File: config.mk
export PLATFORM = asap7
export DESIGN_NAME = sumres_scan_display
export DESIGN_NICKNAME = d
export VERILOG_FILES = /design/src/rtl/sumres_scan_display_pkg.sv /design/src/rtl/sumres_scan_display_bcd_seg_decode.sv /design/src/rtl/sumres_scan_display.sv
export SDC_FILE = /design/constraint.sdc
export NUM_CORES = 1
export LEC_CHECK = 0
export BUFFER_PORTS_ARGS = -buffer_cell BUFx2_ASAP7_75t_R
export CORE_ASPECT_RATIO = 1.2
export CORE_UTILIZATION = 47
export CORNER = BC
export DETAILED_ROUTE_END_ITERATION = 7
export GPL_ROUTABILITY_DRIVEN = 0
export GPL_TIMING_DRIVEN = 0
export PLACE_DENSITY = 0.66
export SYNTH_ARGS = -nofsm -noshare
export SYNTH_HDL_FRONTEND = slang
export SYNTH_SLANG_ARGS = --single-unit
File: constraint.sdc
# times in ps, capacitances in fF
create_clock -name clk_in -period 640 [get_ports clk_in]
set_input_delay 96 -clock clk_in [delete_from_list [all_inputs] [get_ports clk_in]]
set_output_delay 96 -clock clk_in [all_outputs]
set_load 2 [all_outputs]
File: src/rtl/sumres_scan_display_pkg.sv
// Shared constants for the add/subtract result display: FSM encoding,
// active-low 7-segment codes and the result-width helper.
package sumres_scan_display_pkg;

    localparam logic [1:0] ST_IDLE = 2'd0;
    localparam logic [1:0] ST_CALC = 2'd1;
    localparam logic [1:0] ST_CONV = 2'd2;
    localparam logic [1:0] ST_LOAD = 2'd3;

    // Segment order {g,f,e,d,c,b,a}, a 0 lights the segment.
    localparam logic [6:0] SEG_0     = 7'h40;
    localparam logic [6:0] SEG_1     = 7'h79;
    localparam logic [6:0] SEG_2     = 7'h24;
    localparam logic [6:0] SEG_3     = 7'h30;
    localparam logic [6:0] SEG_4     = 7'h19;
    localparam logic [6:0] SEG_5     = 7'h12;
    localparam logic [6:0] SEG_6     = 7'h02;
    localparam logic [6:0] SEG_7     = 7'h78;
    localparam logic [6:0] SEG_8     = 7'h00;
    localparam logic [6:0] SEG_9     = 7'h10;
    localparam logic [6:0] SEG_BLANK = 7'h7F;

    // A sum of two WIDTH-bit operands needs one extra bit for the carry.
    function automatic int res_width(input int width);
        return width + 1;
    endfunction

endpackage

File: src/rtl/sumres_scan_display_bcd_seg_decode.sv
// One BCD digit to active-low 7-segment pattern; codes above 9 and the
// blank request both turn every segment off.
module bcd_seg_decode
    import sumres_scan_display_pkg::*;
(
    input  logic [3:0] bcd,
    input  logic       blank,
    output logic [6:0] seg
);

    always_comb begin
        seg = SEG_BLANK;
        if (!blank) begin
            case (bcd)
                4'd0:    seg = SEG_0;
                4'd1:    seg = SEG_1;
                4'd2:    seg = SEG_2;
                4'd3:    seg = SEG_3;
                4'd4:    seg = SEG_4;
                4'd5:    seg = SEG_5;
                4'd6:    seg = SEG_6;
                4'd7:    seg = SEG_7;
                4'd8:    seg = SEG_8;
                4'd9:    seg = SEG_9;
                default: seg = SEG_BLANK;
            endcase
        end
    end

endmodule

File: src/rtl/sumres_scan_display.sv
// Add / absolute-subtract of two operands, sequential binary-to-BCD
// conversion and a multiplexed 7-segment display with leading-zero blanking.
//   state | meaning
//   IDLE  | waiting for start; operands latched when it arrives
//   CALC  | sum or |a-b| and sign computed into the shift register
//   CONV  | WIDTH+1 shift-add-3 steps into the BCD shadow
//   LOAD  | shadow and sign copied to the display, done pulsed
module sumres_scan_display
    import sumres_scan_display_pkg::*;
#(
    parameter int WIDTH     = 8,
    parameter int DIGITS    = 3,
    parameter int DIV_LIMIT = 100,
    parameter bit BLANK_LZ  = 1'b1
) (
    input  logic              clk_in,
    input  logic              rst_n,
    input  logic [WIDTH-1:0]  in_a,
    input  logic [WIDTH-1:0]  in_b,
    input  logic              op,
    input  logic              start,
    output logic              busy,
    output logic              done,
    output logic              sign0,
    output logic [6:0]        seg,
    output logic [DIGITS-1:0] dig_en
);

    localparam int RES_W = res_width(WIDTH);
    localparam int BCD_W = 4 * DIGITS;
    localparam int CNT_W = $clog2(RES_W);
    localparam int PRE_W = (DIV_LIMIT > 0) ? $clog2(DIV_LIMIT + 1) : 1;
    localparam int IDX_W = (DIGITS > 1) ? $clog2(DIGITS) : 1;

    logic [1:0]       state;
    logic [WIDTH-1:0] a_q, b_q;
    logic             op_q;
    logic [RES_W-1:0] res_sh, res_calc;
    logic             sign_calc, sign_nxt;
    logic [BCD_W-1:0] bcd_sh, bcd_adj, disp;
    logic [CNT_W-1:0] bit_cnt;
    logic [PRE_W-1:0] presc;
    logic [IDX_W-1:0] idx;
    logic [3:0]       cur_digit;
    logic             upper_zero, blank;

    assign busy = (state != ST_IDLE);

    always_comb begin
        res_calc = RES_W'(a_q) + RES_W'(b_q);
        sign_nxt = 1'b1;
        if (op_q) begin
            if (a_q >= b_q) begin
                res_calc = RES_W'(a_q - b_q);
            end else begin
                res_calc = RES_W'(b_q - a_q);
                sign_nxt = 1'b0;
            end
        end
    end

    // Digits of 5 or more get +3 before the shift so they carry correctly.
    always_comb begin
        bcd_adj = bcd_sh;
        for (int i = 0; i < DIGITS; i++) begin
            if (bcd_sh[4*i +: 4] >= 4'd5) begin
                bcd_adj[4*i +: 4] = bcd_sh[4*i +: 4] + 4'd3;
            end
        end
    end

    always_ff @(posedge clk_in or negedge rst_n) begin
        if (!rst_n) begin
            state     <= ST_IDLE;
            a_q       <= '0;
            b_q       <= '0;
            op_q      <= 1'b0;
            res_sh    <= '0;
            sign_calc <= 1'b1;
            bcd_sh    <= '0;
            bit_cnt   <= '0;
            disp      <= '0;
            sign0     <= 1'b1;
            done      <= 1'b0;
        end else begin
            done <= 1'b0;
            case (state)
                ST_IDLE: begin
                    if (start) begin
                        a_q   <= in_a;
                        b_q   <= in_b;
                        op_q  <= op;
                        state <= ST_CALC;
                    end
                end
                ST_CALC: begin
                    res_sh    <= res_calc;
                    sign_calc <= sign_nxt;
                    bcd_sh    <= '0;
                    bit_cnt   <= CNT_W'(WIDTH);
                    state     <= ST_CONV;
                end
                ST_CONV: begin
                    bcd_sh <= {bcd_adj[BCD_W-2:0], res_sh[RES_W-1]};
                    res_sh <= res_sh << 1;
                    if (bit_cnt == '0) begin
                        state <= ST_LOAD;
                    end else begin
                        bit_cnt <= bit_cnt - 1'b1;
                    end
                end
                ST_LOAD: begin
                    disp  <= bcd_sh;
                    sign0 <= sign_calc;
                    done  <= 1'b1;
                    state <= ST_IDLE;
                end
                default: state <= ST_IDLE;
            endcase
        end
    end

    always_ff @(posedge clk_in or negedge rst_n) begin
        if (!rst_n) begin
            presc  <= '0;
            idx    <= '0;
            dig_en <= DIGITS'(1);
        end else if (presc == PRE_W'(DIV_LIMIT)) begin
            presc  <= '0;
            dig_en <= (dig_en << 1) | (dig_en >> (DIGITS - 1));
            if (idx == IDX_W'(DIGITS - 1)) begin
                idx <= '0;
            end else begin
                idx <= idx + 1'b1;
            end
        end else begin
            presc <= presc + 1'b1;
        end
    end

    // A digit is blanked when it and every more significant digit are zero.
    always_comb begin
        cur_digit  = 4'd0;
        upper_zero = 1'b1;
        for (int i = 0; i < DIGITS; i++) begin
            if (IDX_W'(i) == idx) begin
                cur_digit = disp[4*i +: 4];
            end
            if ((i >= int'(idx)) && (disp[4*i +: 4] != 4'd0)) begin
                upper_zero = 1'b0;
            end
        end
        blank = BLANK_LZ && (idx != '0) && upper_zero;
    end

    bcd_seg_decode u_dec (
        .bcd   (cur_digit),
        .blank (blank),
        .seg   (seg)
    );

endmodule

File: asap7_excerpts/config.mk
# Some lines of asap7/config.mk
# A value set with ?= is a default, which the design's own settings replace.
export DONT_USE_CELLS          = *x1p*_ASAP7* *xp*_ASAP7*
export DONT_USE_CELLS          += SDF* ICG*
export MIN_ROUTING_LAYER       ?= M2
export MIN_CLK_ROUTING_LAYER   ?= M4
export MAX_ROUTING_LAYER       ?= M7
File: asap7_excerpts/tech.lef
# Some lines of asap7/lef/asap7_tech_1x_201209.lef
LAYER M1
  TYPE ROUTING ;
  DIRECTION VERTICAL ;
  PITCH 0.036 ;
  WIDTH 0.018 ;
END M1
LAYER M2
  TYPE ROUTING ;
  DIRECTION HORIZONTAL ;
  WIDTH 0.018 ;
  PITCH 0.045 0.036 ;
END M2
LAYER M3
  TYPE ROUTING ;
  DIRECTION VERTICAL ;
  PITCH 0.036 ;
  WIDTH 0.018 ;
END M3
LAYER M4
  TYPE ROUTING ;
  DIRECTION HORIZONTAL ;
  PITCH 0.048 ;
  WIDTH 0.024 ;
END M4
LAYER M5
  TYPE ROUTING ;
  DIRECTION VERTICAL ;
  PITCH 0.048 ;
  WIDTH 0.024 ;
END M5
LAYER M6
  TYPE ROUTING ;
  DIRECTION HORIZONTAL ;
  PITCH 0.064 ;
  WIDTH 0.032 ;
END M6
LAYER M7
  TYPE ROUTING ;
  DIRECTION VERTICAL ;
  PITCH 0.064 ;
  WIDTH 0.032 ;
  TYPE ROUTING ;
  DIRECTION VERTICAL ;
END M7
# Some lines of asap7/lef/asap7sc7p5t_28_R_1x_220121a.lef
SITE asap7sc7p5t
  CLASS CORE ;
  SIZE 0.054 BY 0.270 ;
END asap7sc7p5t
File: asap7_excerpts/setRC.tcl
# Some lines of asap7/setRC.tcl
# Resistance in kohm and capacitance in fF, per um of wire. Final timing uses extracted values instead.
set_layer_rc -layer M2 -resistance 4.62311E-02 -capacitance 1.84542E-01
set_layer_rc -layer M3 -resistance 3.63251E-02 -capacitance 1.53955E-01
set_layer_rc -layer M4 -resistance 2.03083E-02 -capacitance 1.89434E-01
set_layer_rc -layer M5 -resistance 1.93005E-02 -capacitance 1.71593E-01
set_layer_rc -layer M6 -resistance 1.18619E-02 -capacitance 1.76146E-01
set_layer_rc -layer M7 -resistance 1.25311E-02 -capacitance 1.47030E-01
set_wire_rc -signal -resistance 3.23151E-02 -capacitance 1.73323E-01
set_wire_rc -clock -resistance 5.13971E-02 -capacitance 1.44549E-01
File: asap7_excerpts/cells.lib
/* An excerpt, not the whole library; the values are those that the flow read. Cells: for some kinds
   of gate, the type with the most instances after synthesis. Some cells of the worst setup path
   after layout are included. Some of that path's arcs have their delay table, in full. Where
   several tables fit an arc's edges, the slowest sets its delay; tables that set no delay on this
   path are left out. The other tables are samples, cut to their first index points. Units and
   nominal conditions, the same in each file, are given once. Everything else is left out. */
/* asap7/lib/NLDM/asap7sc7p5t_AO_RVT_FF_nldm_211120.lib.gz */
library (asap7sc7p5t_AO_RVT_FF_nldm_211120) {
  delay_model : table_lookup;
  capacitive_load_unit (1,ff);
  leakage_power_unit : "1pW";
  time_unit : "1ps";
  voltage_unit : "1V";
  input_threshold_pct_fall : 50;
  input_threshold_pct_rise : 50;
  nom_temperature : 0;
  nom_voltage : 0.77;
  output_threshold_pct_fall : 50;
  output_threshold_pct_rise : 50;
  slew_lower_threshold_pct_fall : 10;
  slew_lower_threshold_pct_rise : 10;
  slew_upper_threshold_pct_fall : 90;
  slew_upper_threshold_pct_rise : 90;
  operating_conditions (PVT_0P77V_0C) {
    process : 1;
    temperature : 0;
    voltage : 0.77;
  }
  lu_table_template (delay_template_7x7_x1) {
    variable_1 : input_net_transition;
    variable_2 : total_output_net_capacitance;
  }
  cell (AO21x1_ASAP7_75t_R) {
    area : 0.08748;
    leakage_power () {
      value : 82.0151;
    }
    pin (Y) {
      direction : output;
      function : "(A1 * A2) + (B)";
    }
    pin (A1) {
      direction : input;
      capacitance : 0.620008;
      rise_capacitance : 0.620008;
      fall_capacitance : 0.611597;
    }
    pin (A2) {
      direction : input;
      capacitance : 0.634173;
      rise_capacitance : 0.634173;
      fall_capacitance : 0.634001;
    }
    pin (B) {
      direction : input;
      capacitance : 0.634463;
      rise_capacitance : 0.626818;
      fall_capacitance : 0.634463;
    }
  }
  cell (AOI21x1_ASAP7_75t_R) {
    area : 0.11664;
    pin (Y) {
      direction : output;
      function : "(!A1 * !B) + (!A2 * !B)";
      timing () {
        related_pin : "B";
        timing_sense : negative_unate;
        timing_type : combinational;
        when : "(A1 * !A2)";
        cell_rise (delay_template_7x7_x1) {
          index_1 ("5, 10, 20, 40, 80, 160, 320");
          index_2 ("0.36, 0.72, 1.44, 2.88, 5.76, 11.52, 23.04");
          values ( \
            "6.58224, 7.57425, 9.47029, 13.229, 20.5693, 35.1955, 64.3612", \
            "8.05003, 9.04459, 10.9626, 14.6989, 22.0752, 36.696, 65.8836", \
            "10.1169, 11.4443, 13.8547, 17.8818, 25.2913, 39.8242, 68.9943", \
            "12.9424, 14.6526, 17.8209, 23.0963, 31.6689, 46.3363, 75.462", \
            "16.785, 19.029, 23.0274, 29.9133, 41.2563, 59.0409, 88.1461", \
            "22.3696, 25.2988, 30.3598, 39.3327, 54.1722, 77.5126, 113.554", \
            "30.5717, 34.2711, 40.972, 52.4448, 71.599, 102.22, 149.492" \
          );
        }
      }
    }
    pin (A1) {
      direction : input;
      capacitance : 1.23979;
      rise_capacitance : 1.22328;
      fall_capacitance : 1.23979;
    }
    pin (A2) {
      direction : input;
      capacitance : 1.08977;
      rise_capacitance : 1.08884;
      fall_capacitance : 1.08977;
    }
    pin (B) {
      direction : input;
      capacitance : 1.24162;
      rise_capacitance : 1.24162;
      fall_capacitance : 1.23913;
    }
  }
}
/* asap7/lib/NLDM/asap7sc7p5t_INVBUF_RVT_FF_nldm_220122.lib.gz */
library (asap7sc7p5t_INVBUF_RVT_FF_nldm_211120) {
  lu_table_template (delay_template_7x7_x1) {
    variable_1 : input_net_transition;
    variable_2 : total_output_net_capacitance;
  }
  cell (BUFx2_ASAP7_75t_R) {
    area : 0.0729;
    pin (Y) {
      direction : output;
      function : "A";
      timing () {
        related_pin : "A";
        timing_sense : positive_unate;
        timing_type : combinational;
        cell_rise (delay_template_7x7_x1) {
          index_1 ("5, 10, 20, 40, 80, 160, 320");
          index_2 ("1.44, 2.88, 5.76, 11.52, 23.04, 46.08, 92.16");
          values ( \
            "12.833, 15.1458, 19.2469, 27.0069, 42.2618, 72.6543, 133.354", \
            "14.375, 16.6819, 20.7855, 28.5441, 43.7948, 74.1835, 134.892", \
            "17.1077, 19.4002, 23.4934, 31.2509, 46.5124, 76.8973, 137.61", \
            "20.8177, 23.184, 27.2907, 35.1222, 50.3904, 80.7705, 141.482", \
            "25.6039, 28.1015, 32.3042, 40.0777, 55.4388, 85.8452, 146.558", \
            "31.6728, 34.398, 38.8072, 46.5747, 61.8341, 92.0182, 152.527", \
            "38.4882, 41.6179, 46.4592, 54.3858, 69.8277, 100.137, 160.306" \
          );
        }
      }
    }
    pin (A) {
      direction : input;
      capacitance : 0.577042;
      rise_capacitance : 0.577042;
      fall_capacitance : 0.576706;
    }
  }
  cell (INVx1_ASAP7_75t_R) {
    area : 0.04374;
    leakage_power () {
      value : 32.6162;
    }
    pin (Y) {
      direction : output;
      function : "!A";
    }
    pin (A) {
      direction : input;
      capacitance : 0.683716;
      rise_capacitance : 0.683678;
      fall_capacitance : 0.683716;
    }
  }
}
/* asap7/lib/NLDM/asap7sc7p5t_SIMPLE_RVT_FF_nldm_211120.lib.gz */
library (asap7sc7p5t_SIMPLE_RVT_FF_nldm_250407) {
  lu_table_template (delay_template_7x7) {
    variable_1 : input_net_transition;
    variable_2 : total_output_net_capacitance;
  }
  cell (NAND2x1_ASAP7_75t_R) {
    area : 0.08748;
    pin (Y) {
      direction : output;
      function : "(!A) + (!B)";
      timing () {
        related_pin : "B";
        timing_sense : negative_unate;
        timing_type : combinational;
        cell_fall (delay_template_7x7) {
          index_1 ("5, 10, 20, 40, 80, 160, 320");
          index_2 ("0.72, 1.44, 2.88, 5.76, 11.52, 23.04, 46.08");
          values ( \
            "5.07962, 6.60964, 9.56679, 15.401, 26.994, 50.1675, 96.4414", \
            "6.2146, 8.04685, 11.0664, 16.9149, 28.5445, 51.6913, 98.0291", \
            "7.52647, 9.95867, 13.8238, 19.9753, 31.6101, 54.7895, 101.113", \
            "9.01385, 12.2779, 17.3905, 25.3686, 37.7962, 60.9974, 107.375", \
            "10.4924, 14.7092, 21.5665, 32.2384, 48.427, 73.4517, 119.847", \
            "11.2839, 16.9624, 26.0131, 40.2937, 61.8858, 94.5008, 144.766", \
            "10.0819, 17.6799, 29.8127, 48.5209, 77.6413, 121.129, 186.739" \
          );
        }
      }
    }
    pin (A) {
      direction : input;
      capacitance : 1.07898;
      rise_capacitance : 1.07898;
      fall_capacitance : 1.04531;
    }
    pin (B) {
      direction : input;
      capacitance : 1.08055;
      rise_capacitance : 1.07894;
      fall_capacitance : 1.08055;
    }
  }
}
/* asap7/lib/NLDM/asap7sc7p5t_SEQ_RVT_FF_nldm_220123.lib */
library (asap7sc7p5t_SEQ_RVT_FF_nldm_220123) {
  power_lut_template (passive_power_template_7x1) {
    variable_1 : input_transition_time;
  }
  cell (DFFASRHQNx1_ASAP7_75t_R) {
    area : 0.37908;
    leakage_power () {
      value : 190.671;
    }
    pin (QN) {
      direction : output;
      function : "IQN";
    }
    pin (CLK) {
      direction : input;
      capacitance : 0.503152;
      rise_capacitance : 0.503152;
      fall_capacitance : 0.502958;
      internal_power () {
        when : "(!D * !RESETN * !SETN * !QN)";
        rise_power (passive_power_template_7x1) {
          index_1 ("5, 10, 20");
          values ( \
            "0.3345, 0.32966, 0.324972" \
          );
        }
      }
    }
    pin (D) {
      direction : input;
      capacitance : 0.623429;
      rise_capacitance : 0.623429;
      fall_capacitance : 0.620511;
    }
    pin (RESETN) {
      direction : input;
      capacitance : 0.802909;
      rise_capacitance : 0.802909;
      fall_capacitance : 0.800303;
    }
    pin (SETN) {
      direction : input;
      capacitance : 1.16446;
      rise_capacitance : 1.16211;
      fall_capacitance : 1.16446;
    }
    ff (IQN,IQNN) {
      clear : "!SETN";
      clocked_on : "CLK";
      next_state : "!D";
      preset : "!RESETN";
    }
  }
}
Word level (Yosys, flattened, before mapping). Memory sizes are Yosys's and may differ from the RTL's. Index checks and enable logic that the tools add are counted.

Add/subtract/negate cells: 9. Multiply operators: 0. Divide/modulo/power cells: 0. Order comparisons: 7. Equality and inequality tests: 10. Shift-type cells: 0. Multiplexer cells: 24. Bitwise logic cells: 1. Reductions and logical operators: 16.

Operator list (count): two-way mux 4 bit (6); one-hot mux 12 bit (2 select lines) (1); two-way mux 9 bit (2); one-hot mux 9 bit (2 select lines) (1); subtractor 8 x 8 -> 9 bit (2); two-way mux 7 bit (2); >= comparator 4 x 3 -> 1 bit, second input constant (3); nonzero test 4 bit (3); adder 8 x 8 -> 9 bit (1); adder 4 x 2 -> 4 bit, second input constant (2); >= comparator 8 bit (1); one-hot mux 2 bit (4 select lines) (1); one-hot mux 4 bit (2 select lines) (1); adder 7 x 1 -> 7 bit, second input constant (1); == test 7 bit, second input constant (1); == test 2 bit, second input constant (3); two-way mux 1 bit (6); two-way mux 2 bit (3); != test 2 bit, second input constant (3); AND reduction 2 bit (3); nonzero test 2 bit (3); >= comparator 1 x 2 -> 1 bit, first input constant (2); logical AND 1 bit (4); logical NOT 2 bit (2); 10 further kinds (10).

Bits in registers: 71. Latch bits: 0. Memory bits (writable): 0. Bits in read-only memories: 112. Bits of input ports: 20. Word-level logic and storage cells: 82. Memories: 1.

Memories: (name not given) (words 16, bits a word 7, rd ports 1, clocked after Yosys merged registers in 0, write ports 0, line sumres_scan_display_bcd_seg_decode.sv:14) `case (bcd)`.

Depth between registers and ports, before layout.
Depth in word-level cells: 7. Depth in mapped cells: 10.

By module. Synthesis repeated with hierarchy kept, for this count alone.

Cell total of the unflattened synthesis: 536. Area, all modules: 71.850 um^2.

Modules (own cells, without submodules): sumres_scan_display (times used 1, cells an instance 506, area each 69.284 um^2, sequential area each 26.915 um^2); bcd_seg_decode (times used 1, cells an instance 30, area each 2.566 um^2, sequential area each 0.000 um^2).

Worst setup path after synthesis. OpenSTA, ideal clock, no wires.

Path type: reg2out. Start: reg idx[0]. End: out seg[0]. Data arrival time: 191.4 ps. Data required time: 544.0 ps. Path slack: 352.6 ps. Stages on the path, launching flop included: 9. Buffers on the path: 2. Path through: DFFASRHQNx1 -> BUFx2 -> OA211x2 -> AO21x1 -> BUFx2 -> INVx1 -> AO21x1 -> NAND2x1 -> AO21x1.

Word-level cells in the longest chain between the ends: 7. Elaborated cells between the ends (all ways): 19. Those cells by class: order compare (3); eq/ne (2); mux (7); reduce/logical (6); memory (1).

RTL lines: start: declaration (line sumres_scan_display.sv:43) `logic [IDX_W-1:0] idx;`; start signal: assignment (line sumres_scan_display.sv:134) `idx <= idx + 1'b1;`; branches (longest 6 deep; another with memory (16 x 7 bit)); two-way mux 7 bit (*) (line sumres_scan_display_bcd_seg_decode.sv:13) `if (!blank) begin`; end: declaration (line sumres_scan_display.sv:25) `output logic [6:0] seg,`.

Every way passes the cells marked *.

Worst setup path after layout.
Start: reg idx[1]. End: out seg[4].

The elaborated chain is that of the path after synthesis.

Cells and area after synthesis, for the excerpt's cell types.
Instances and area: DFFASRHQNx1 (count 71, area 26.915 um^2); AO21x1 (count 62, area 5.424 um^2); INVx1 (count 52, area 2.274 um^2); NAND2x1 (count 36, area 3.149 um^2); BUFx2 (count 27, area 1.968 um^2); AOI21x1 (count 9, area 1.050 um^2); types not in the excerpt (35) (count 257, area 29.685 um^2); all cells (count 514, area 70.465 um^2).

Slew, load and delay along the final worst setup path. With extracted wires. A load is pins plus wire; the timer also models wire resistance, so a delay can differ from the table's value at that load.

Path type: reg2out. Launch clock arrival: 46.5 ps.

Arc by arc: DFFASRHQNx1 (arc CLK to QN, edges rise to rise, wire delay to the input 0.0 ps, input transition 17.0 ps, output load 4.87 fF, cell delay 55.8 ps, arrival at the output 102.4 ps); BUFx2 (arc A to Y, edges rise to rise, wire delay to the input 0.6 ps, input transition 41.0 ps, output load 8.31 fF, cell delay 30.1 ps, arrival at the output 133.0 ps); NAND2x1 (arc B to Y, edges rise to fall, wire delay to the input 2.0 ps, input transition 30.3 ps, output load 0.50 fF, cell delay 7.4 ps, arrival at the output 142.4 ps); OA211x2 (arc B to Y, edges fall to fall, wire delay to the input 0.1 ps, input transition 9.7 ps, output load 1.96 fF, cell delay 28.0 ps, arrival at the output 170.5 ps); AOI21x1 (arc B to Y, edges fall to rise, wire delay to the input 0.1 ps, input transition 12.6 ps, output load 5.27 fF, cell delay 21.5 ps, arrival at the output 192.1 ps); AO21x1 (arc A2 to Y, edges rise to rise, wire delay to the input 0.5 ps, input transition 37.0 ps, output load 2.57 fF, cell delay 23.7 ps, arrival at the output 216.3 ps); NAND2x1 (arc B to Y, edges rise to fall, wire delay to the input 0.2 ps, input transition 19.2 ps, output load 4.20 fF, cell delay 16.2 ps, arrival at the output 232.6 ps); OR2x2 (arc A to Y, edges fall to fall, wire delay to the input 0.5 ps, input transition 24.2 ps, output load 0.61 fF, cell delay 19.3 ps, arrival at the output 252.5 ps); BUFx2 (arc A to Y, edges fall to fall, wire delay to the input 0.0 ps, input transition 6.2 ps, output load 2.14 fF, cell delay 14.8 ps, arrival at the output 267.3 ps).

Data arrival time: 267.5 ps. Data required time: 544.0 ps. Path slack: 276.5 ps.

==> impl_metrics.tcl <==
set metrics [dict create \
    insertion_delay_ps 48 \
    die_x_um 13.2 \
    leakagePower_nw 41.0 \
    rsz0062_at_grt "no" \
    crit_path_max_fanout 10 \
    slew_viol_final 0 \
    globalRoute.totalOverflow 0 \
    die_h_um 15.4 \
    numCtsBuffers 9 \
    syn-instance-count 514 \
    cts.path.max_buffers 2 \
    drive_gt1_share_pct 30.2 \
    ys.flop_type "DFFASRHQNx1" \
    pin_count 33 \
    grt_max_degree 72 \
    crit_type "flop to output pin" \
    area_growth_pct 14.8 \
    drtPass1Iterations 4 \
    wl_m4_um 56 \
    outcome "completed" \
    cts_sinks 71 \
    ys_warn_count 1 \
    cp-start-kind "flop" \
    hold_path_class "flop to flop" \
    fin_crit_ps 363 \
    critical_path_arrival_ps 268 \
    viasPerCell 6.59 \
    cts_setup_buffers 0 \
    holdBufCountCts 0 \
    cts-htree-levels 3 \
    vias 4811 \
    grt_pass1_wl_mm 2.11 \
    antenna_cells 0 \
    power_density_nw_per_um2 16300 \
    end_kind "output pin" \
    synth_cell_type_count 41 \
    placementRows 49 \
    tns_ps 0 \
    drt_iter0_drc 100 \
    hold_viol_final 0 \
    fmax_mhz 2750 \
    port-buffer-count 32 \
    drv_cap 0 \
    start_util_pct 47.9 \
    dpl.cell_count 714 \
    cts.root.buffer_cell "BUFx4" \
    drc 0 \
    grt_pass1_vias 4633 \
    cts_tree "done" \
    fp.coreArea_um2 147 \
    finalHoldWorstSlack_ps 38.9 \
    setup_viol 0 \
    cts_resized 0 \
    async_flop_share_pct 100 \
    tightest_slew_ps 241 \
    m2Wirelength_um 435 \
    wl_mm 1.26 \
    synth-seq-area-share_pct 38.2 \
    vdd.ir_drop.worst_uv 5740 \
    finClkSkew_ps 3.69 \
    instances_no_fill 730 \
    place_hpwl_um 966 \
    synth-seq-cells 71 \
    nets 650 \
    wire_per_inst_um 1.72 \
    ant_nets 0 \
    synth_area_per_cell_um2 0.137 \
    synthesis.area_um2 70.5 \
    critical_path_required_ps 544 \
    relSlewSlack_pct 24.6 \
    clk_pin_slew_ps 17 \
    period_share_pct 56.8 \
    grt_usage_pct 7.84 \
    dieArea_um2 203 \
    m3_wirelength_um 743 \
]
## cells in the final DEF, fill, tap and decap left out, types with 4 or more instances in the layout
master / count
AND2x2: 22
AND3x1: 17
AND4x1: 6
AND5x1: 4
AO21x1: 62
AO221x1: 8
AO22x1: 8
AO32x1: 6
AOI211x1: 8
AOI21x1: 9
BUFx2: 59
BUFx3: 4
BUFx4: 9
BUFx6f: 6
DFFASRHQNx1: 71
INVx1: 52
MAJx2: 16
NAND2x1: 36
NOR2x1: 35
OA211x2: 14
OA21x2: 23
OAI21x1: 7
OAI22x1: 7
OR2x2: 7
OR3x1: 17
TIEHIx1: 71
XNOR2x1: 4
XNOR2x2: 9
XOR2x2: 4
## metrics by stage
step / worst slack [ps] / utilization (%) / instance area, um^2 / total power, W
after floorplan: 353 / - / 73.5 / 0.00108
after global placement: 330 / 53.5 / 78.7 / 0.00117
after detailed placement: 328 / 53.5 / 78.7 / 0.00118
after CTS: 275 / 55.0 / 80.9 / 0.00133
after global routing: 265 / 55.0 / 80.9 / 0.00137
final: 277 / 55.0 / 80.9 / 0.00132
## worst paths after layout
kind	startpoint	end	slack, ps	cells after the start
worst min register to register	res_sh[0]	res_sh[0]	39	1
worst max register to register	a_q[1]	res_sh[6]	354	10
worst max-delay path	idx[1]	seg[4]	277	8
worst min-delay path	res_sh[0]	res_sh[0]	39	1
min in group asynchronous	rst_n	done	96	1
max in group asynchronous	rst_n	sign_calc	452	1
## metal layers
| metal | vias up | track usage [%] | share of wire [%] |
|---|---|---|---|
| M1 | 1920 | - | - |
| M2 | 2693 | 14.8 | 35 |
| M3 | 170 | 19.0 | 59 |
| M4 | 28 | 1.87 | 4.5 |
| M5 | 0 | 2.02 | 1.7 |
| M6 | 0 | 0 | 0 |
| M7 | - | 0 | 0 |
## synthesized netlist by cell type (9+ instances only)
| library cell | instances | share of area [%] |
|---|---|---|
| AND2x2 | 22 | 2.7 |
| DFFASRHQNx1 | 71 | 38 |
| NOR2x1 | 35 | 4.3 |
| AOI21x1 | 9 | 1.5 |
| XNOR2x2 | 9 | 2.0 |
| NAND2x1 | 36 | 4.5 |
| OA21x2 | 23 | 3.3 |
| OR3x1 | 17 | 2.1 |
| AO21x1 | 62 | 7.7 |
| MAJx2 | 16 | 3.0 |
| AND3x1 | 17 | 2.1 |
| BUFx2 | 27 | 2.8 |
| OA211x2 | 14 | 2.3 |
| INVx1 | 52 | 3.2 |
## sequential cells by signal (all words and copies together), names as in the netlist
name       flops
sign0          1
bcd_sh        12
idx            2
res_sh         9
sign_calc      1
dig_en         3
disp          12
bit_cnt        4
done           1
presc          7
a_q            8
op_q           1
state          2
b_q            8
## area by class of cell
class | count | area (um^2)
fill | 796 | 66.3
multi-input combinational | 351 | 37.9
sequential | 71 | 26.9
buffer | 38 | 3.31
tie | 71 | 3.11
tap | 98 | 2.86
timing repair buffer | 32 | 2.33
inverter | 53 | 2.33
clock buffer | 14 | 1.97
clock inverter | 2 | 0.190
## logic make-up (layout without fill, tap and decap cells)
logic type / after synthesis / after routing / synth area share [%]
other cells: 1 / 71 / 0.0621
fa+ha+maj: 19 / 19 / 3.85
buf+inv: 91 / 139 / 8.01
simple gates: 154 / 154 / 20.0
compound gates: 161 / 161 / 25.9
flops: 71 / 71 / 38.2
xor+xnor: 17 / 17 / 3.95
## worst max-delay path: stages (launching register included)
cell,delay [ps]
DFFASRHQNx1,56
BUFx2,30
NAND2x1,7
OA211x2,28
AOI21x1,21
AO21x1,24
NAND2x1,16
OR2x2,19
BUFx2,15
## where the power goes
group          switching, W  internal [W]  total (W)
sequential        0.0000590      0.000249   0.000308
clock             0.0000617     0.0000810   0.000143
combinational      0.000443      0.000427   0.000870
total              0.000564      0.000757    0.00132
Power figures use the tool's default switching activity.
